This run uses the IHP SG13G2 PDK with a modified .lib file. The gates' delay, capacitance and power values were changed, so the results differ from those of the original IHP SG13G2. The other PDK files (.lef, .gds, wire RC) are unchanged.

--- src/rtl/itree_channel_scheduler.sv ---
// Purpose : round-robin scheduler sharing one i_tree anomaly datapath among NUM_CH channels.
// Latency : accept in T, tree strobe in T+1, result strobe in T+2+TREE_LAT, back in IDLE at T+3+TREE_LAT.
// Backpr. : one sample in flight; non-granted channels hold ch_valid/ch_data until their ch_ready pulse.
//
// Ports:
//   clk, reset (async, active-low)
//   ch_data/ch_valid/ch_ready  : per-channel sample request and one-hot accept pulse
//   flag_clear                 : per-channel clear of the sticky anomaly flags
//   tree_data_input/_valid     : sample and single-cycle strobe to the i_tree instance
//   tree_anomaly               : anomaly_detected back from the i_tree instance
//   result_valid/_ch/_anomaly  : one-cycle tagged result strobe
//   anomaly_flag               : sticky per-channel anomaly flags
//   busy                       : high whenever the FSM is not in IDLE
//   anomaly_cnt                : per-channel saturating 8-bit anomaly counters,
//                                present only when ITREE_SCHED_CNT_EN is defined
module itree_channel_scheduler #(
  parameter int NUM_CH   = 4,
  parameter int DATA_W   = 8,
  parameter int TREE_LAT = 1,
  parameter int CH_W     = $clog2(NUM_CH)
) (
  input  logic                     clk,
  input  logic                     reset,
  input  logic [NUM_CH*DATA_W-1:0] ch_data,
  input  logic [NUM_CH-1:0]        ch_valid,
  output logic [NUM_CH-1:0]        ch_ready,
  input  logic [NUM_CH-1:0]        flag_clear,
  output logic [DATA_W-1:0]        tree_data_input,
  output logic                     tree_data_valid,
  input  logic                     tree_anomaly,
  output logic                     result_valid,
  output logic [CH_W-1:0]          result_ch,
  output logic                     result_anomaly,
  output logic [NUM_CH-1:0]        anomaly_flag,
`ifdef ITREE_SCHED_CNT_EN
  output logic [NUM_CH*8-1:0]      anomaly_cnt,
`endif
  output logic                     busy
);

  // TREE_LAT is at most 15, so the loaded value TREE_LAT-1 fits in 4 bits.
  localparam int WCNT_W = 4;

  typedef enum logic [1:0] {
    IDLE   = 2'd0,
    ISSUE  = 2'd1,
    WAIT   = 2'd2,
    RESULT = 2'd3
  } state_t;

  state_t              state_q, state_d;
  logic [CH_W-1:0]     rr_ptr_q, rr_ptr_d;
  logic [CH_W-1:0]     grant_q, grant_d;
  logic [DATA_W-1:0]   data_q, data_d;
  logic [WCNT_W-1:0]   wcnt_q, wcnt_d;
  logic                res_anom_q, res_anom_d;
  logic [NUM_CH-1:0]   flag_q, flag_d;
  logic [NUM_CH-1:0]   flag_set;

  // Arbiter results
  logic                req_any;
  logic [CH_W-1:0]     grant_idx;
  logic [DATA_W-1:0]   grant_data;
  int                  arb_idx;
  logic [CH_W-1:0]     cand;

  // ---------------------------------------------------------------------------
  // Round-robin pick: scan offsets from the highest down so the smallest
  // offset from rr_ptr (the first requester at or after it) is assigned last.
  // ---------------------------------------------------------------------------
  always_comb begin
    req_any   = 1'b0;
    grant_idx = '0;
    arb_idx   = 0;
    cand      = '0;
    for (int k = NUM_CH - 1; k >= 0; k--) begin
      arb_idx = int'(rr_ptr_q) + k;
      if (arb_idx >= NUM_CH) begin
        arb_idx = arb_idx - NUM_CH;
      end
      cand = CH_W'(arb_idx);
      if (ch_valid[cand]) begin
        req_any   = 1'b1;
        grant_idx = cand;
      end
    end
  end

  always_comb begin
    grant_data = '0;
    for (int i = 0; i < NUM_CH; i++) begin
      if (grant_idx == CH_W'(i)) begin
        grant_data = ch_data[i*DATA_W +: DATA_W];
      end
    end
  end

  // ---------------------------------------------------------------------------
  // FSM next-state and outputs
  // ---------------------------------------------------------------------------
  always_comb begin
    state_d         = state_q;
    rr_ptr_d        = rr_ptr_q;
    grant_d         = grant_q;
    data_d          = data_q;
    wcnt_d          = wcnt_q;
    res_anom_d      = res_anom_q;
    ch_ready        = '0;
    tree_data_valid = 1'b0;
    result_valid    = 1'b0;
    flag_set        = '0;

    case (state_q)
      IDLE: begin
        if (req_any) begin
          ch_ready = NUM_CH'(1) << grant_idx;
          grant_d  = grant_idx;
          data_d   = grant_data;
          state_d  = ISSUE;
        end
      end
      ISSUE: begin
        tree_data_valid = 1'b1;
        wcnt_d          = WCNT_W'(TREE_LAT - 1);
        state_d         = WAIT;
      end
      WAIT: begin
        if (wcnt_q == '0) begin
          res_anom_d = tree_anomaly;
          state_d    = RESULT;
        end else begin
          wcnt_d = wcnt_q - 1'b1;
        end
      end
      RESULT: begin
        result_valid = 1'b1;
        if (res_anom_q) begin
          flag_set = NUM_CH'(1) << grant_q;
        end
        if (grant_q == CH_W'(NUM_CH - 1)) begin
          rr_ptr_d = '0;
        end else begin
          rr_ptr_d = grant_q + 1'b1;
        end
        state_d = IDLE;
      end
      default: begin
        state_d = IDLE;
      end
    endcase

    // Set has priority over a coincident clear of the same bit.
    flag_d = (flag_q & ~flag_clear) | flag_set;
  end

  always_ff @(posedge clk or negedge reset) begin
    if (!reset) begin
      state_q    <= IDLE;
      rr_ptr_q   <= '0;
      grant_q    <= '0;
      data_q     <= '0;
      wcnt_q     <= '0;
      res_anom_q <= 1'b0;
      flag_q     <= '0;
    end else begin
      state_q    <= state_d;
      rr_ptr_q   <= rr_ptr_d;
      grant_q    <= grant_d;
      data_q     <= data_d;
      wcnt_q     <= wcnt_d;
      res_anom_q <= res_anom_d;
      flag_q     <= flag_d;
    end
  end

  assign tree_data_input = data_q;
  assign result_ch       = grant_q;
  assign result_anomaly  = res_anom_q;
  assign anomaly_flag    = flag_q;
  assign busy            = (state_q != IDLE);

`ifdef ITREE_SCHED_CNT_EN
  // ---------------------------------------------------------------------------
  // Per-channel saturating anomaly counters. They increment on the same
  // condition that sets the sticky flag; a coincident clear restarts at 1.
  // ---------------------------------------------------------------------------
  logic [7:0] cnt_q [NUM_CH];
  logic [7:0] cnt_d [NUM_CH];

  always_comb begin
    for (int i = 0; i < NUM_CH; i++) begin
      cnt_d[i] = cnt_q[i];
      if (flag_clear[i]) begin
        cnt_d[i] = flag_set[i] ? 8'd1 : 8'd0;
      end else if (flag_set[i] && (cnt_q[i] != 8'hFF)) begin
        cnt_d[i] = cnt_q[i] + 8'd1;
      end
    end
  end

  always_ff @(posedge clk or negedge reset) begin
    if (!reset) begin
      for (int i = 0; i < NUM_CH; i++) begin
        cnt_q[i] <= '0;
      end
    end else begin
      for (int i = 0; i < NUM_CH; i++) begin
        cnt_q[i] <= cnt_d[i];
      end
    end
  end

  always_comb begin
    anomaly_cnt = '0;
    for (int i = 0; i < NUM_CH; i++) begin
      anomaly_cnt[i*8 +: 8] = cnt_q[i];
    end
  end
`endif

endmodule

--- config.mk ---
export PLATFORM = ihp-sg13g2
export DESIGN_NAME = itree_channel_scheduler
export DESIGN_NICKNAME = d
export VERILOG_FILES = /design/src/rtl/itree_channel_scheduler.sv
export SDC_FILE = /design/constraint.sdc
export NUM_CORES = 1
export LEC_CHECK = 0
export BUFFER_PORTS_ARGS = -buffer_cell sg13g2_buf_2
export CORE_MARGIN = 20
export CORE_UTILIZATION = 44
export DETAILED_ROUTE_END_ITERATION = 12
export HOLD_SLACK_MARGIN = 0.06
export LIB_FILES = /design/modified/sg13g2_stdcell_typ_1p20V_25C.lib
export PLACE_DENSITY = 0.77
export SETUP_SLACK_MARGIN = 0.3
export SLEW_MARGIN = 15
export SYNTH_ARGS = -nofsm -noshare
export SYNTH_HDL_FRONTEND = slang
export SYNTH_SLANG_ARGS = --single-unit
--- constraint.sdc ---
create_clock -name clk -period 0.8 [get_ports clk]
set_input_delay 0.16 -clock clk [delete_from_list [all_inputs] [get_ports clk]]
set_output_delay 0.16 -clock clk [all_outputs]
set_load 0.03 [all_outputs]
--- ihp-sg13g2_excerpts/config.mk ---
# Excerpt of ihp-sg13g2/config.mk
# The design's config.mk overrides what is set with ?=.
export DONT_USE_CELLS += \
sg13g2_lgcp_1 \
sg13g2_sighold \
sg13g2_slgcp_1 \
sg13g2_dfrbp_2
export CORE_MARGIN ?= 17.5
export PLACE_DENSITY ?= 0.65
export MIN_ROUTING_LAYER    ?= Metal2
export MAX_ROUTING_LAYER    ?= Metal5
--- ihp-sg13g2_excerpts/tech.lef ---
# Excerpt of ihp-sg13g2/lef/sg13g2_tech.lef
LAYER Metal1
  TYPE ROUTING ;
  DIRECTION HORIZONTAL ;
  PITCH 0.42 ;
  WIDTH 0.16 ;
END Metal1
LAYER Metal2
  TYPE ROUTING ;
  DIRECTION VERTICAL ;
  PITCH 0.48 ;
  WIDTH 0.20 ;
END Metal2
LAYER Metal3
  TYPE ROUTING ;
  DIRECTION HORIZONTAL ;
  PITCH 0.42 ;
  WIDTH 0.20 ;
END Metal3
LAYER Metal4
  TYPE ROUTING ;
  DIRECTION VERTICAL ;
  PITCH 0.48 ;
  WIDTH 0.20 ;
END Metal4
LAYER Metal5
  TYPE ROUTING ;
  DIRECTION HORIZONTAL ;
  PITCH 0.42 ;
  WIDTH 0.20 ;
END Metal5
# Excerpt of ihp-sg13g2/lef/sg13g2_stdcell.lef
SITE CoreSite
  CLASS CORE ;
  SIZE 0.48 BY 3.78 ;
END CoreSite
--- ihp-sg13g2_excerpts/setRC.tcl ---
# Excerpt of ihp-sg13g2/setRC.tcl
# kohm/um and pF/um, for estimates until the routed wires are extracted.
set_layer_rc -layer Metal2 -resistance 2.53519E-03 -capacitance 1.69121E-04
set_layer_rc -layer Metal3 -resistance 1.54329E-03 -capacitance 1.82832E-04
set_layer_rc -layer Metal4 -resistance 6.31424E-04 -capacitance 1.66454E-04
set_layer_rc -layer Metal5 -resistance 6.84051E-04 -capacitance 8.57431E-05
set_wire_rc -signal -resistance 2.07259E-03 -capacitance 1.73072E-04
set_wire_rc -clock -resistance 2.48603E-03 -capacitance 1.44812E-04
--- ihp-sg13g2_excerpts/modified/cells.lib ---
/* modified .lib: these are not the original PDK's values */
/* Excerpt of the modified library that the flow read. Cells: for some kinds of gate, the type with
   the most instances after synthesis of the first run. Some cells of the worst setup path after
   layout of the first run are included. Delay tables are given for some arcs of that path, cut to
   the rows and columns near its slews and loads. Of an arc's conditions, only those that set its
   delay on the path are kept. Further tables are examples, with their first few index points only.
   Everything else is left out. */
/* /design/modified/sg13g2_stdcell_typ_1p20V_25C.lib (modified) */
library (sg13g2_stdcell_typ_1p20V_25C) {
  delay_model : table_lookup;
  capacitive_load_unit (1,pf);
  leakage_power_unit : "1pW";
  time_unit : "1ns";
  voltage_unit : "1V";
  nom_voltage : 1.2;
  power_lut_template (POWER_7x7ds1) {
    variable_1 : input_transition_time;
    variable_2 : total_output_net_capacitance;
  }
  lu_table_template (TIMING_DELAY_7x7ds1) {
    variable_1 : input_net_transition;
    variable_2 : total_output_net_capacitance;
  }
  power_lut_template (passive_POWER_7x1ds1) {
    variable_1 : input_transition_time;
  }
  cell (sg13g2_a221oi_1) {
    area : 14.5152;
    cell_leakage_power : 78.928;
    pin (Y) {
      direction : "output";
      function : "!((A1*A2)+(B1*B2)+C1)";
      timing () {
        related_pin : "B1";
        timing_sense : negative_unate;
        timing_type : combinational;
        when : "(A1 * !A2 * B2 * !C1)";
        cell_fall (TIMING_DELAY_7x7ds1) {
          index_1 ("0.0966, 0.174, 0.3294");
          index_2 ("0.001, 0.0234");
          values ( \
            "0.0594711, 0.140808", \
            "0.0749286, 0.169569", \
            "0.0964587, 0.215389" \
          );
        }
      }
      internal_power () {
        related_pin : "C1";
        rise_power (POWER_7x7ds1) {
          index_1 ("0.0186, 0.0966");
          index_2 ("0.001, 0.0234");
          values ( \
            "0.00432524, 0.00468789", \
            "0.00415895, 0.00441052" \
          );
        }
      }
    }
    pin (A1) {
      direction : "input";
      capacitance : 0.00287755;
      rise_capacitance : 0.00285301;
      fall_capacitance : 0.00290209;
    }
    pin (A2) {
      direction : "input";
      capacitance : 0.0029124;
      rise_capacitance : 0.00295924;
      fall_capacitance : 0.00286556;
    }
    pin (B1) {
      direction : "input";
      capacitance : 0.00283679;
      rise_capacitance : 0.00282872;
      fall_capacitance : 0.00284486;
    }
    pin (B2) {
      direction : "input";
      capacitance : 0.00292997;
      rise_capacitance : 0.00299269;
      fall_capacitance : 0.00286726;
    }
    pin (C1) {
      direction : "input";
      capacitance : 0.00277022;
      rise_capacitance : 0.00284537;
      fall_capacitance : 0.00269508;
    }
  }
  cell (sg13g2_and2_1) {
    area : 9.072;
    cell_leakage_power : 59.1723;
    pin (X) {
      direction : "output";
      function : "(A*B)";
      timing () {
        related_pin : "A";
        timing_sense : positive_unate;
        timing_type : combinational;
        cell_rise (TIMING_DELAY_7x7ds1) {
          index_1 ("0.0186, 0.0966");
          index_2 ("0.001, 0.0234, 0.039");
          values ( \
            "0.0510491, 0.104013, 0.137664", \
            "0.0758351, 0.129549, 0.163141" \
          );
        }
      }
      internal_power () {
        related_pin : "B";
        rise_power (POWER_7x7ds1) {
          index_1 ("0.0186, 0.0966, 0.174");
          index_2 ("0.001, 0.0234");
          values ( \
            "0.0155747, 0.0163769", \
            "0.0150833, 0.0158014", \
            "0.0149938, 0.0155924" \
          );
        }
      }
    }
    pin (A) {
      direction : "input";
      capacitance : 0.00239001;
      rise_capacitance : 0.00239171;
      fall_capacitance : 0.0023883;
    }
    pin (B) {
      direction : "input";
      capacitance : 0.00238395;
      rise_capacitance : 0.00243413;
      fall_capacitance : 0.00233378;
    }
  }
  cell (sg13g2_buf_2) {
    area : 9.072;
    cell_leakage_power : 101.665;
    pin (X) {
      direction : "output";
      function : "A";
      timing () {
        related_pin : "A";
        timing_sense : positive_unate;
        timing_type : combinational;
        cell_rise (TIMING_DELAY_7x7ds1) {
          index_1 ("0.0186, 0.0966, 0.174");
          index_2 ("0.001, 0.0468");
          values ( \
            "0.0487794, 0.109796", \
            "0.0813523, 0.143309", \
            "0.102428, 0.165673" \
          );
        }
      }
    }
    pin (A) {
      direction : "input";
      capacitance : 0.00285499;
      rise_capacitance : 0.00290267;
      fall_capacitance : 0.00280732;
    }
  }
  cell (sg13g2_dfrbpq_1) {
    area : 48.9888;
    cell_leakage_power : 275.679;
    pin (Q) {
      direction : "output";
      function : "IQ";
      timing () {
        related_pin : "CLK";
        timing_sense : non_unate;
        timing_type : rising_edge;
        cell_rise (TIMING_DELAY_7x7ds1) {
          index_1 ("0.0186, 0.0966");
          index_2 ("0.001, 0.0234");
          values ( \
            "0.109418, 0.155089", \
            "0.135718, 0.181791" \
          );
        }
      }
    }
    pin (CLK) {
      direction : "input";
      capacitance : 0.00279738;
      rise_capacitance : 0.00299904;
      fall_capacitance : 0.0025621;
      internal_power () {
        rise_power (passive_POWER_7x1ds1) {
          index_1 ("0.0186, 0.0966");
          values ( \
            "0.0181168, 0.0174832" \
          );
        }
      }
    }
    pin (D) {
      direction : "input";
      capacitance : 0.00143382;
      rise_capacitance : 0.00142363;
      fall_capacitance : 0.00144402;
    }
    pin (RESET_B) {
      direction : "input";
      capacitance : 0.00513753;
      rise_capacitance : 0.00514756;
      fall_capacitance : 0.00512916;
    }
    ff (IQ,IQN) {
      clear : "RESET_B'";
      clocked_on : "CLK";
      next_state : "D";
    }
  }
  cell (sg13g2_inv_1) {
    area : 5.4432;
    cell_leakage_power : 54.8128;
    pin (Y) {
      direction : "output";
      function : "!(A)";
      timing () {
        related_pin : "A";
        timing_sense : negative_unate;
        timing_type : combinational;
        cell_rise (TIMING_DELAY_7x7ds1) {
          index_1 ("0.0186, 0.0966");
          index_2 ("0.001, 0.0234, 0.039");
          values ( \
            "0.020976, 0.0865948, 0.1307", \
            "0.0406301, 0.129927, 0.175789" \
          );
        }
      }
    }
    pin (A) {
      direction : "input";
      capacitance : 0.00381371;
      rise_capacitance : 0.00388254;
      fall_capacitance : 0.00374489;
    }
  }
  cell (sg13g2_mux2_1) {
    area : 18.144;
    cell_leakage_power : 206.925;
    pin (X) {
      direction : "output";
      function : "(!S*A0)+(S*A1)";
      timing () {
        related_pin : "A0";
        timing_sense : positive_unate;
        timing_type : combinational;
        cell_rise (TIMING_DELAY_7x7ds1) {
          index_1 ("0.0186, 0.0966, 0.174");
          index_2 ("0.001, 0.0234");
          values ( \
            "0.0692086, 0.131073", \
            "0.100319, 0.162475", \
            "0.121489, 0.184428" \
          );
        }
      }
    }
    pin (A0) {
      direction : "input";
      capacitance : 0.00297519;
      rise_capacitance : 0.00302062;
      fall_capacitance : 0.00292975;
    }
    pin (A1) {
      direction : "input";
      capacitance : 0.00308653;
      rise_capacitance : 0.00313178;
      fall_capacitance : 0.00304128;
    }
    pin (S) {
      direction : "input";
      capacitance : 0.00540383;
      rise_capacitance : 0.00545335;
      fall_capacitance : 0.00535431;
    }
  }
  cell (sg13g2_nand2_1) {
    area : 7.2576;
    cell_leakage_power : 34.1232;
    pin (Y) {
      direction : "output";
      function : "!(A*B)";
      timing () {
        related_pin : "A";
        timing_sense : negative_unate;
        timing_type : combinational;
        cell_rise (TIMING_DELAY_7x7ds1) {
          index_1 ("0.0186, 0.0966, 0.174");
          index_2 ("0.001, 0.0234");
          values ( \
            "0.0145395, 0.0555906", \
            "0.0279716, 0.0828883", \
            "0.0346748, 0.104517" \
          );
        }
      }
    }
    pin (A) {
      direction : "input";
      capacitance : 0.00380943;
      rise_capacitance : 0.00386448;
      fall_capacitance : 0.00375437;
    }
    pin (B) {
      direction : "input";
      capacitance : 0.00393112;
      rise_capacitance : 0.00408676;
      fall_capacitance : 0.00377546;
    }
  }
  cell (sg13g2_nor2b_1) {
    area : 9.072;
    cell_leakage_power : 80.76;
    pin (Y) {
      direction : "output";
      function : "!(A+!B_N)";
      timing () {
        related_pin : "B_N";
        timing_sense : positive_unate;
        timing_type : combinational;
        cell_rise (TIMING_DELAY_7x7ds1) {
          index_1 ("0.0186, 0.0966, 0.174");
          index_2 ("0.001, 0.0234");
          values ( \
            "0.0682961, 0.193039", \
            "0.100158, 0.225136", \
            "0.12064, 0.24579" \
          );
        }
      }
    }
    pin (A) {
      direction : "input";
      capacitance : 0.00339124;
      rise_capacitance : 0.00347696;
      fall_capacitance : 0.00330551;
    }
    pin (B_N) {
      direction : "input";
      capacitance : 0.00262848;
      rise_capacitance : 0.00266351;
      fall_capacitance : 0.00259346;
    }
  }
  cell (sg13g2_o21ai_1) {
    area : 9.072;
    cell_leakage_power : 53.1888;
    pin (Y) {
      direction : "output";
      function : "!((A1+A2)*B1)";
      timing () {
        related_pin : "A1";
        timing_sense : negative_unate;
        timing_type : combinational;
        cell_rise (TIMING_DELAY_7x7ds1) {
          index_1 ("0.0186, 0.0966, 0.174");
          index_2 ("0.001, 0.0234, 0.039");
          values ( \
            "0.0454522, 0.152066, 0.225069", \
            "0.0648368, 0.174102, 0.247297", \
            "0.0774411, 0.19296, 0.266423" \
          );
        }
      }
    }
    pin (A1) {
      direction : "input";
      capacitance : 0.00374242;
      rise_capacitance : 0.00384524;
      fall_capacitance : 0.0036396;
    }
    pin (A2) {
      direction : "input";
      capacitance : 0.00370807;
      rise_capacitance : 0.00391557;
      fall_capacitance : 0.00350056;
    }
    pin (B1) {
      direction : "input";
      capacitance : 0.00356269;
      rise_capacitance : 0.00366258;
      fall_capacitance : 0.0034628;
    }
  }
  cell (sg13g2_or2_1) {
    area : 9.072;
    cell_leakage_power : 74.6817;
    pin (X) {
      direction : "output";
      function : "(A+B)";
      timing () {
        related_pin : "B";
        timing_sense : positive_unate;
        timing_type : combinational;
        cell_fall (TIMING_DELAY_7x7ds1) {
          index_1 ("0.0186, 0.0966, 0.174");
          index_2 ("0.001, 0.0234");
          values ( \
            "0.0756943, 0.1327", \
            "0.10382, 0.161586", \
            "0.123768, 0.182868" \
          );
        }
      }
    }
    pin (A) {
      direction : "input";
      capacitance : 0.00316;
      rise_capacitance : 0.0031479;
      fall_capacitance : 0.00317208;
    }
    pin (B) {
      direction : "input";
      capacitance : 0.00294031;
      rise_capacitance : 0.00300667;
      fall_capacitance : 0.00287395;
    }
  }
  cell (sg13g2_xnor2_1) {
    area : 14.5152;
    cell_leakage_power : 85.6975;
    pin (Y) {
      direction : "output";
      function : "!(A^B)";
      timing () {
        related_pin : "A";
        timing_sense : non_unate;
        timing_type : combinational;
        cell_rise (TIMING_DELAY_7x7ds1) {
          index_1 ("0.0186, 0.0966, 0.174");
          index_2 ("0.001, 0.0234");
          values ( \
            "0.0516763, 0.177094", \
            "0.0778409, 0.207654", \
            "0.0940948, 0.234049" \
          );
        }
      }
    }
    pin (A) {
      direction : "input";
      capacitance : 0.00680237;
      rise_capacitance : 0.00684253;
      fall_capacitance : 0.00676221;
    }
    pin (B) {
      direction : "input";
      capacitance : 0.00615686;
      rise_capacitance : 0.00618263;
      fall_capacitance : 0.00613108;
    }
  }
}
The following results are with the modified .lib, not the original.
Word level (Yosys, flattened, before mapping)
Index checks and enable logic that the tools add are counted.
{"block": "totals", "ff_bits": 23, "latch_bits": 0, "ram_bits": 0, "romBits": 0, "in_bits": 43, "out_inout_bits": 22, "word_cells": 84, "mem_count": 0}
{"block": "op_classes", "n_addsub": 9, "mul": 0, "div": 0, "magnitude_cmp": 8, "eq_ne": 10, "n_shift": 2, "mux": 36, "bitwise": 3, "n_reduce_logical": 9}
{"op": "2-to-1 mux 8 bit", "n": 4}
{"op": "2-to-1 mux 2 bit", "n": 11}
{"op": "2-to-1 mux 4 bit", "n": 5}
{"op": "< comparator 2 x 3 -> 1 bit (second input constant)", "n": 4}
{"op": "== test 2 bit (second input constant)", "n": 5}
{"op": "2-to-1 mux 1 bit", "n": 10}
{"op": "greater-or-equal comparator 3 bit (second input constant)", "n": 3}
{"op": "binary-select mux 1 bit (select 2 bit)", "n": 4}
{"op": "case mux 2 bit (4 select lines)", "n": 1}
{"op": "case mux 4 bit (2 select lines)", "n": 1}
{"op": "AND reduction 2 bit", "n": 4}
{"op": "left shift 1 x 2 -> 4 bit (first input constant)", "n": 2}
{"op": "subtractor 2 x 1 -> 2 bit (second input constant)", "n": 4}
{"op": "adder 2 x 2 -> 3 bit (second input constant)", "n": 2}
{"op": "inequality test 2 bit (second input constant)", "n": 3}
{"op": "AND 4 bit", "n": 1}
{"op": "== test 2 x 1 -> 1 bit (second input constant)", "n": 2}
{"op": "zero test 2 bit", "n": 2}
{"op": "zero test 4 bit", "n": 1}
{"op": "NOT 4 bit", "n": 1}
{"op": "OR 4 bit", "n": 1}
{"op": "nonzero test 2 bit", "n": 2}
{"op": "subtractor 4 x 1 -> 4 bit (second input constant)", "n": 1}
{"op": "adder 2 x 1 -> 3 bit (second input constant)", "n": 1}
{"op": "other kinds (2)", "n": 2}

Logic depth before layout (Yosys ltp)
Gate-level depths: netlist of the first run.
{"block": "depth", "depth_word": 14, "depth_mapped": 7, "ltp_nobuf": 5}

Worst setup path before layout of the first run
No wires, ideal clock.
{"block": "synth_path", "path_type": "in2out", "start": "input ch_valid[2]", "end": "output ch_ready[1]", "arrival_time_ns": 0.798, "required_time_ns": 0.640, "setup_slack_ns": -0.158, "cell_stages": 5, "n_path_buf": 0, "path_cell_list": "nor2b_1 a221oi_1 or2_1 inv_1 nor3_1"}
{"block": "synth_between", "elab_chain_cells": 9}
{"item": "from (decl)", "line": "25", "rtl": "input logic [NUM_CH-1:0] ch_valid,"}
{"item": "binary-select mux 1 bit (select 2 bit)", "line": "82", "rtl": "if (ch_valid[cand]) begin"}
{"item": "2-to-1 mux 1 bit (implied by the code)", "line": "82"}
{"item": "2-to-1 mux 2 bit (4 in series)", "line": "82"}
{"item": "left shift 1 x 2 -> 4 bit", "line": "116", "rtl": "ch_ready = NUM_CH'(1) << grant_idx;"}
{"item": "2-to-1 mux 4 bit *", "line": "115", "rtl": "if (req_any) begin"}
{"item": "2-to-1 mux 4 bit *", "line": "113", "rtl": "case (state_q)"}
{"item": "to (decl)", "line": "26", "rtl": "output logic [NUM_CH-1:0] ch_ready,"}
Mark *: on every way between the ends. The rest lies on a longest branch, timed or not. The select of a mux whose other input is x is not followed.

Worst setup path after layout of the first run
{"block": "layout_path", "start": "input ch_valid[2]", "end": "output ch_ready[3]"}
Same word-level chain as after synthesis.

The excerpt's cells in the synthesized netlist of the first run
{"lib_cell": "dfrbpq_1", "n": 23, "area_um2": 1126.7}
{"lib_cell": "and2_1", "n": 20, "area_um2": 181.4}
{"lib_cell": "a221oi_1", "n": 17, "area_um2": 246.8}
{"lib_cell": "inv_1", "n": 16, "area_um2": 87.1}
{"lib_cell": "o21ai_1", "n": 11, "area_um2": 99.8}
{"lib_cell": "buf_2", "n": 7, "area_um2": 63.5}
{"lib_cell": "nand2_1", "n": 7, "area_um2": 50.8}
{"lib_cell": "nor2b_1", "n": 5, "area_um2": 45.4}
{"lib_cell": "or2_1", "n": 4, "area_um2": 36.3}
{"lib_cell": "mux2_1", "n": 1, "area_um2": 18.1}
{"lib_cell": "xnor2_1", "n": 1, "area_um2": 14.5}
{"lib_cell": "other types (14)", "n": 43, "area_um2": 451.4}
{"lib_cell": "total", "n": 155, "area_um2": 2421.8}

Cell delays on the worst setup path of the routed design of the first run
Loads are pin plus wire capacitance. Wire resistance can move a delay away from a plain table lookup.
{"block": "layout_path_start", "path_type": "in2out", "input_arrival_ns": 0.1600}
{"lib_cell": "buf_2", "arc": "A->X", "edges": "rise->rise", "wire_delay_in_ns": 0.0002, "input_slew_ns": 0.0004, "output_load_pF": 0.0283, "arc_delay_ns": 0.0770}
{"lib_cell": "nor2b_1", "arc": "B_N->Y", "edges": "rise->rise", "wire_delay_in_ns": 0.0008, "input_slew_ns": 0.0579, "output_load_pF": 0.0120, "arc_delay_ns": 0.1456}
{"lib_cell": "a221oi_1", "arc": "B1->Y", "edges": "rise->fall", "wire_delay_in_ns": 0.0003, "input_slew_ns": 0.1101, "output_load_pF": 0.0096, "arc_delay_ns": 0.0943}
{"lib_cell": "or2_1", "arc": "B->X", "edges": "fall->fall", "wire_delay_in_ns": 0.0000, "input_slew_ns": 0.0781, "output_load_pF": 0.0230, "arc_delay_ns": 0.1535}
{"lib_cell": "buf_1", "arc": "A->X", "edges": "fall->fall", "wire_delay_in_ns": 0.0002, "input_slew_ns": 0.0752, "output_load_pF": 0.0126, "arc_delay_ns": 0.0917}
{"lib_cell": "nor3_2", "arc": "C->Y", "edges": "fall->rise", "wire_delay_in_ns": 0.0003, "input_slew_ns": 0.0422, "output_load_pF": 0.0074, "arc_delay_ns": 0.0786}
{"lib_cell": "buf_2", "arc": "A->X", "edges": "rise->rise", "wire_delay_in_ns": 0.0001, "input_slew_ns": 0.0794, "output_load_pF": 0.0342, "arc_delay_ns": 0.1183}
{"block": "layout_path_end", "arrival_time_ns": 0.9218, "required_time_ns": 0.6400, "setup_slack_ns": -0.2818}

The following results are with the modified .lib, not the original.
==> results of run 1 <==
==> registers in the layout, indices dropped and copies added (netlist names) <==
name             count
result_anomaly       1
state_q              2
wcnt_q               4
rr_ptr_q             2
anomaly_flag         4
tree_data_input      8
result_ch            2
==> cell usage after synthesis (all sizes together) (3+ instances only) <==
| cell type | instances |
|---|---|
| dfrbpq | 23 |
| and2 | 20 |
| a221oi | 17 |
| inv | 17 |
| o21ai | 11 |
| a22oi | 10 |
| buf | 9 |
| nand2 | 7 |
| nand2b | 5 |
| nor2 | 5 |
| nor2b | 5 |
| nor3 | 5 |
| or2 | 4 |
| a21o | 3 |
| nand3 | 3 |
| nor4 | 3 |
==> worst max path at each step <==
stage / startpoint / endpoint / slack [ns]
floorplan: ch_valid[2] / ch_ready[2] / -0.05
finish: ch_valid[2] / ch_ready[3] / -0.28
CTS: rr_ptr_q[1]$_DFFE_PN0P_ / ch_ready[1] / -0.19
global placement: ch_valid[2] / ch_ready[2] / -0.11
detailed placement: ch_valid[2] / tree_data_input[1]$_DFFE_PN0P_ / -0.16
global route: rr_ptr_q[0]$_DFFE_PN0P_ / ch_ready[1] / -0.37
==> cell type report <==
class / instances / area (um^2)
repair buffers: 141 / 1830
inverters: 17 / 112
clock buffers: 8 / 96.2
multi-input cells: 106 / 1190
fillers: 140 / 639
flip-flops and latches: 23 / 1160
==> worst min-delay path, cell delays in order <==
cell and delay (ns):
buf_2 0.05, nand2b_1 0.04, o21ai_1 0.03
==> through the flow <==
step | total power (uW) | setup WS, ns
after detailed placement | 6530 | -0.157
after floorplan | 5760 | -0.0497
after global routing | 9780 | -0.365
after CTS | 8870 | -0.193
final | 9480 | -0.282
after global placement | 6450 | -0.109
==> cell families after synthesis <==
family,after synthesis,synth area share (%)
AOI/OAI and AO/OA,43,21.1
xor gates and xnor gates,2,1.20
buffers and inverters,26,7.87
DFF,23,46.5
muxes,1,0.749
and+or+nand+nor,60,22.6
==> where the power goes <==
group / switching [uW] / internal (uW)
sequential: 291 / 3660
combinational: 2010 / 2930
clock: 281 / 311
total: 2580 / 6900
==> metal layers <==
metal	track usage [%]	wire length, um
Metal5	0	7
Metal4	1.05	1040
Metal3	12.7	3630
Metal2	22.8	4600
==> what timing repair did <==
item | in CTS | in global routing
resized for setup | 97 | 10
setup buffers | 30 | 10
cloned | 0 | 0
pin swaps | 15 | 11
setup endpoints to repair | 44 | 45
==> impl_metrics.toml, run 1 <==
[floorplanning]
start_util_pct = 48.2
ioPinCount = 65
die_w_um = 114
tap_cells = 0
die_area_mm2 = 0.0130
rows = 18
die_h_um = 114
core_mm2 = 0.00503

[critical_path]
crit_slowest_cell = "nor2b_1"
crit_required_ns = 0.64
slowest_delay_ns = 0.15
reg2reg_from = "rr_ptr_q[0]$_DFFE_PN0P_"
path_max_fanout = 4
cp.arrival_ns = 0.92
crit_family = "simple AND/OR/NAND/NOR gates"
worstRegToRegCells = 8
path_cells = "buf_2 > nor2b_1 > a221oi_1 > or2_1 > buf_1 > nor3_2 > buf_2"
cp_common_cell = "buf_2"
r2r-end = "tree_data_input[4]$_DFFE_PN0P_"
cp.buffers_inverters = 3
start_kind = "input port"
end_kind = "primary output"
crit_cells = 7
crit_type = "input port to primary output"
reg2reg_slack_ns = -0.20

[outcome]
failed_checks = "negative setup slack"
status = "finished, violations left"

[clock_network]
hold_buffers = 0
cts.sinks = 23
htree_levels = 2
clk_pin_slew_ns = 0.04
cts_buffer_depth = 2
cts_tree = "done"
cts_root_buffer = "buf_4"
cts_buffers = 5
clk_latency_ns = 0.17

[synthesis]
yosysTopAreaCell = "dfrbpq_1"
post-synth-top-area-fraction_pct = 46.5
synth_warnings = 1
synthTopCellsByArea = "dfrbpq_1 (47%), a221oi_1 (10%), and2_1 (7.5%)"
synth-seq-cells = 23
yosysUniqueCellTypes = 25
synth_ff_type = "dfrbpq_1"
synth_seq_area_share_pct = 46.5
netlist_instances = 155
syn_avg_cell_area_um2 = 15.6
syn-num-nets = 198
syn_area_mm2 = 0.00242

[timing]
holdWs_ns = 0.139
layout_min_cycle_time_ns = 1.08
hold_viol_final = 0
tightest_slew_ns = 0.165
fin_ws_ns = -0.282
setup_viol_count_final = 19
min_period_over_period_pct = 135
rsz0062_at_grt = "yes"
slew_headroom_pct = 93.4
drv_fanout = 0
slew_viol_final = 0
fin_setup_tns_ns = -2.54
fmax_mhz = 924
fin_worst_skew_ns = 0.00918

[detailed_routing]
routed_wirelength_um = 9280
vias = 1854
viasPerCell = 6.28
routedWlPerCell_um = 31.5
drtIter0Drc = 211
first_pass_iters = 4
drc_errors = 0
final_antenna_net_count = 0

[placed_design]
gp_congestion = 0.612
place_hpwl_um = 5360
io_buffers = 64
place_area_mm2 = 0.00332
post-place-cells = 247

[cells_and_area]
final_common_cell = "buf_2"
nNetsFinal = 337
layout_common_cells = "buf_2 (64), buf_1 (39), buf_8 (37)"
post_layout_nonfiller_instances = 295
drive_above_1_share_pct = 50.2
post-route-cell-area_mm2 = 0.00439
diodes = 0
syn_to_final_growth_pct = 81.3
final_util_pct = 87.3

[global_route]
grt_first_pass_wirelength_um = 12200
grt_max_degree = 9
grt_overflow = 0
antenna_found_initial = 0
grt_pass1_vias = 1797
grt_util_all_layers_pct = 8.79

[worst_hold_path]
hold_path.class = "input port to flip-flop"
min_from = "flag_clear[1]"
min_to = "anomaly_flag[1]$_DFF_PN0_"
hold_depth = 3

[run]
cap_violations = 0

[power]
vdd_ir_drop_max_mv = 18.0
p_leak_uw = 0.0568
power_density_mw_per_mm2 = 2160
Power figures use the tool's default switching activity.
==> run 2, diff against run 1 <==
Settings changed: CTS_BUF_LIST set to sg13g2_buf_8 sg13g2_buf_16, PLACE_DENSITY 0.77 to 0.88.
The following results are with the modified .lib, not the original.
==> impl_metrics.toml, run 2 (synthesized netlist as in run 1, its figures left out) <==
[floorplanning]
ioPinCount = 65
core_mm2 = 0.00503
tap_cells = 0
die_area_mm2 = 0.0130
rows = 18
die_h_um = 114
start_util_pct = 48.2
die_w_um = 114

[cells_and_area]
nNetsFinal = 331
fill_cells = 108
layout_common_cells = "buf_2 (49), buf_1 (40), buf_8 (37)"
register_area_mm2 = 0.00115
syn_to_final_growth_pct = 89.4
post_layout_nonfiller_instances = 289
drive_above_1_share_pct = 47.8
diodes = 0
multi_input_area_mm2 = 0.00121
final_common_cell = "buf_2"
final_util_pct = 91.2
post-route-cell-area_mm2 = 0.00459
largest_register_ffs = 8

[detailed_routing]
first_pass_iters = 5
drtIter0Drc = 328
routed_wirelength_um = 10400
final_antenna_net_count = 0
routedWlPerCell_um = 36.1
vias = 1980
viasPerCell = 6.85
drc_errors = 0

[timing]
fin_ws_ns = -0.249
fmax_mhz = 953
setup_viol_count_final = 17
min_period_over_period_pct = 131
hold_viol_final = 0
drv_fanout = 0
holdWs_ns = 0.188
fin_worst_skew_ns = 0.00315
tightest_slew_ns = 0.210
slew_viol_final = 0
layout_min_cycle_time_ns = 1.05
rsz0062_at_grt = "yes"
slew_headroom_pct = 91.6

[global_route]
gr-usage-metal4_pct = 0.638
grt-busiest-layer = "Metal2"
grt_pass1_vias = 1689
grt_max_degree = 9
grt_util_all_layers_pct = 9.49
antenna_found_initial = 0
grt_overflow = 0
use_metal3_pct = 11.7
use_metal2_pct = 27.8
grt_first_pass_wirelength_um = 13000

[power]
clock_power_share_pct = 8.4
vdd_ir_drop_max_mv = 32.2
power.switching_uw = 2800
power.internal_uw = 7400
pwr-share-seq_pct = 39.1
p_leak_uw = 0.0550
power_density_mw_per_mm2 = 2220
power_frac_comb_pct = 52.6
netSwitchingFraction_pct = 27.5
power_uw = 10200

[critical_path]
start_kind = "flip-flop"
crit_start = "rr_ptr_q[0]$_DFFE_PN0P_"
r2r-end = "tree_data_input[3]$_DFFE_PN0P_"
crit_end = "tree_data_input[3]$_DFFE_PN0P_"
reg2reg_slack_ns = -0.25
path_max_fanout = 7
reg2reg_from = "rr_ptr_q[0]$_DFFE_PN0P_"
crit_type = "flip-flop to flip-flop"
crit_required_ns = 0.83
end_kind = "flip-flop"
cp.arrival_ns = 1.08
worstRegToRegCells = 9

[clock_network]
cts.sinks = 23
clk_pin_slew_ns = 0.03
cts_root_buffer = "buf_8"
cts_tree = "done"
cts_buffer_depth = 2
htree_levels = 2
cts_buffers = 5
clk_latency_ns = 0.12

[worst_hold_path]
min_from = "flag_clear[3]"
hold_path.class = "input port to flip-flop"

[placed_design]
gp_congestion = 0.572
place_hpwl_um = 5080
post-place-cells = 249
io_buffers = 64
place_area_mm2 = 0.00335

[outcome]
failed_checks = "negative setup slack"
status = "finished, violations left"

[run]
cap_violations = 0
[run 2: cell types whose count changed in the layout (fill, tap and decap cells not counted), sizes merged]
cell and delta:
inv +3, buf -9
[run 2: area by class of cell]
class	count	share of cell area [%]
sequential	23	25.2
multi-input combinational	106	26.3
clock inverter	3	0.356
timing repair buffer	135	43.0
clock buffer	5	2.57
inverter	17	2.65
[run 2: repair_timing]
action,4_1_cts,5_1_grt
hold buffers,0,0
setup buffers,20,12
pin swaps,17,20
setup endpoints to repair,44,43
gates resized for setup,91,23
[run 2: routing by layer]
layer   routed length, um  share of wire [%]  vias to the layer above
Metal5                  6              0.057                        -
Metal4               1390                 13                        2
Metal3               3940                 38                      190
Metal2               5100                 49                      950
Metal1                  -                  -                      838
[run 2: power groups by stage]
stage | Sequential [uW] | Combinational (uW) | Clock, uW
global placement | 3800 | 2760 | 0
global route | 4010 | 5580 | 889
finish | 3980 | 5360 | 856
detailed placement | 3820 | 2800 | 0
CTS | 3930 | 4400 | 838
floorplan | 4100 | 1660 | 0
[run 2: stage by stage]
stage	setup TNS, ns	setup WS (ns)
after global routing	-3.25	-0.281
after CTS	-1.14	-0.135
after floorplan	-0.0857	-0.0497
after global placement	-1.26	-0.116
final	-2.70	-0.249
after detailed placement	-1.41	-0.135
[run 2: worst min path at each step]
stage                                           end  slack [ns]  cells after the start
after floorplan             rr_ptr_q[0]$_DFFE_PN0P_        0.20                      2
after global placement    anomaly_flag[1]$_DFF_PN0_        0.19                      2
after detailed placement  anomaly_flag[3]$_DFF_PN0_        0.19                      2
after CTS                 anomaly_flag[3]$_DFF_PN0_        0.17                      3
after global routing      anomaly_flag[3]$_DFF_PN0_        0.19                      3
final                     anomaly_flag[3]$_DFF_PN0_        0.19                      3
[run 2: worst max-delay path, cell delays in order, from the launching register on]
cell and delay [ns]:
dfrbpq_2 0.15, inv_2 0.04, a221oi_1 0.15, buf_1 0.10, buf_1 0.07, o21ai_1 0.08, buf_1 0.09, buf_2 0.10
a221oi_1 0.11, a221oi_1 0.06
==> run 3, diff against run 2 <==
Settings changed: TNS_END_PERCENT set to 30.
The following results are with the modified .lib, not the original.
==> impl_metrics.toml, run 3 (synthesized netlist as in run 1, its figures left out) <==
[power]
power_frac_comb_pct = 48.1
power.switching_uw = 2430
pwr-share-seq_pct = 43.0
vdd_ir_drop_max_mv = 24.0
netSwitchingFraction_pct = 26.1
power.internal_uw = 6870
p_leak_uw = 0.0617
power_density_mw_per_mm2 = 2220
clock_power_share_pct = 8.9

[detailed_routing]
drc_errors = 0
vias = 1646
wl_metal2_um = 4150
routedWlPerCell_um = 29.1
routed_wirelength_um = 7860
final_antenna_net_count = 0
wl_metal4_um = 302
first_pass_iters = 4
wl_metal3_um = 3320
viasPerCell = 6.10
drtIter0Drc = 117

[cells_and_area]
layout_common_cells = "buf_2 (48), buf_8 (39), buf_1 (27)"
diodes = 0
final_common_cell = "buf_2"
syn_to_final_growth_pct = 72.9
nNetsFinal = 312
drive_above_1_share_pct = 47.8
post-route-cell-area_mm2 = 0.00419
largest_register_ffs = 8

[critical_path]
crit_required_ns = 0.64
crit_start = "ch_valid[2]"
crit_slowest_cell = "a221oi_1"
slowest_delay_ns = 0.15
path_max_fanout = 4
end_kind = "primary output"
reg2reg_from = "rr_ptr_q[1]$_DFFE_PN0P_"
start_kind = "input port"
cp.arrival_ns = 0.84
crit_family = "simple AND/OR/NAND/NOR gates"
cp.buffers_inverters = 3
path_cells = "buf_2 > nor2b_1 > a221oi_1 > or2_1 > buf_1 > nor2_2 > and2_2 > buf_8"
crit_type = "input port to primary output"

[global_route]
grt_util_all_layers_pct = 8.22
grt_max_degree = 9
grt_overflow = 0
grt_first_pass_wirelength_um = 11300
grt_pass1_vias = 1560
antenna_found_initial = 0

[floorplanning]
tap_cells = 0
die_area_mm2 = 0.0130
rows = 18
die_h_um = 114
die_w_um = 114
start_util_pct = 48.2
ioPinCount = 65
core_mm2 = 0.00503

[timing]
tightest_slew_ns = 0.159
fmax_mhz = 1000
fin_setup_tns_ns = -1.81
slew_headroom_pct = 93.6
slew_viol_final = 0
fin_ws_ns = -0.196
drv_fanout = 0
fin_worst_skew_ns = 0.00177
hold_viol_final = 0
min_period_over_period_pct = 124
layout_min_cycle_time_ns = 0.996
setup_viol_count_final = 14
rsz0062_at_grt = "yes"

[clock_network]
clk_pin_slew_ns = 0.02
hold_buffers = 0
cts_buffer_depth = 2
clk_latency_ns = 0.12
cts_root_buffer = "buf_8"
cts_buffers = 5
cts_tree = "done"
htree_levels = 2
cts.sinks = 23

[outcome]
status = "finished, violations left"
failed_checks = "negative setup slack"

[worst_hold_path]
min_from = "flag_clear[3]"
hold_path.class = "input port to flip-flop"

[placed_design]
place_area_mm2 = 0.00328
place_hpwl_um = 5310
io_buffers = 64
gp_congestion = 0.623
place_ws_ns = -0.137

[run]
cap_violations = 0
-- run 3: changes by cell type in the layout (fill, tap and decap cells not counted), moves of 2 or more --
cell	change
buf_1	-13
buf_16	-7
buf_8	+2
nor3_1	+2
nor3_2	-2
-- run 3: final timing paths --
check	to	slack [ns]	cells past startpoint
setup / recovery	ch_ready[2]	-0.20	8
hold / removal	anomaly_flag[3]$_DFF_PN0_	0.18	3
setup reg to reg	tree_data_input[7]$_DFFE_PN0P_	-0.15	8
hold reg to reg	anomaly_flag[3]$_DFF_PN0_	0.22	2
max in group asynchronous	wcnt_q[1]$_DFFE_PN0P_	0.42	2
min in group asynchronous	rr_ptr_q[1]$_DFFE_PN0P_	0.22	1
-- run 3: timing repair --
action | CTS | global route
endpoints found under the setup margin | 44 | 44
pin swaps | 28 | 19
setup buffers | 9 | 6
gates resized for setup | 88 | 10
-- run 3: power groups by stage --
stage | Clock, uW | Combinational [uW] | Sequential (uW)
after floorplan | 0 | 1560 | 4080
after global placement | 0 | 2620 | 3800
after detailed placement | 0 | 2690 | 3820
after CTS | 834 | 4140 | 3940
after global routing | 886 | 4700 | 4020
final | 828 | 4480 | 4000
-- run 3: layer usage --
metal / track usage, % / share of wire, % / up-vias
Metal3: 12.4 / 42 / 70
Metal2: 21.6 / 53 / 770
Metal1: - / - / 802
Metal4: 0 / 3.8 / 4
Metal5: 0 / 1.2 / -
-- run 3: layout make-up --
class,instances,area (um^2)
timing repair buffer,116,1600
multi-input combinational,106,1190
sequential,23,1150
fill,162,842
clock buffer,5,118
inverter,17,112
clock inverter,3,16.3
-- run 3: through the flow --
stage	total power [uW]	std cells	hold WS (ns)	util, %
final	9300	270	0.177	83.3
after global placement	6420	247	0.188	65.2
after global routing	9600	270	0.188	83.3
after floorplan	5640	155	0.195	-
after detailed placement	6510	247	0.194	65.2
after CTS	8910	264	0.169	81.2
-- run 3: worst reg2reg max path, stage by stage (launching register included) --
cell and delay (ns):
dfrbpq_2 0.15, nand2_2 0.03, a221oi_1 0.14, buf_1 0.11, o21ai_1 0.09, buf_1 0.08
buf_2 0.10, a221oi_1 0.11, a221oi_1 0.06
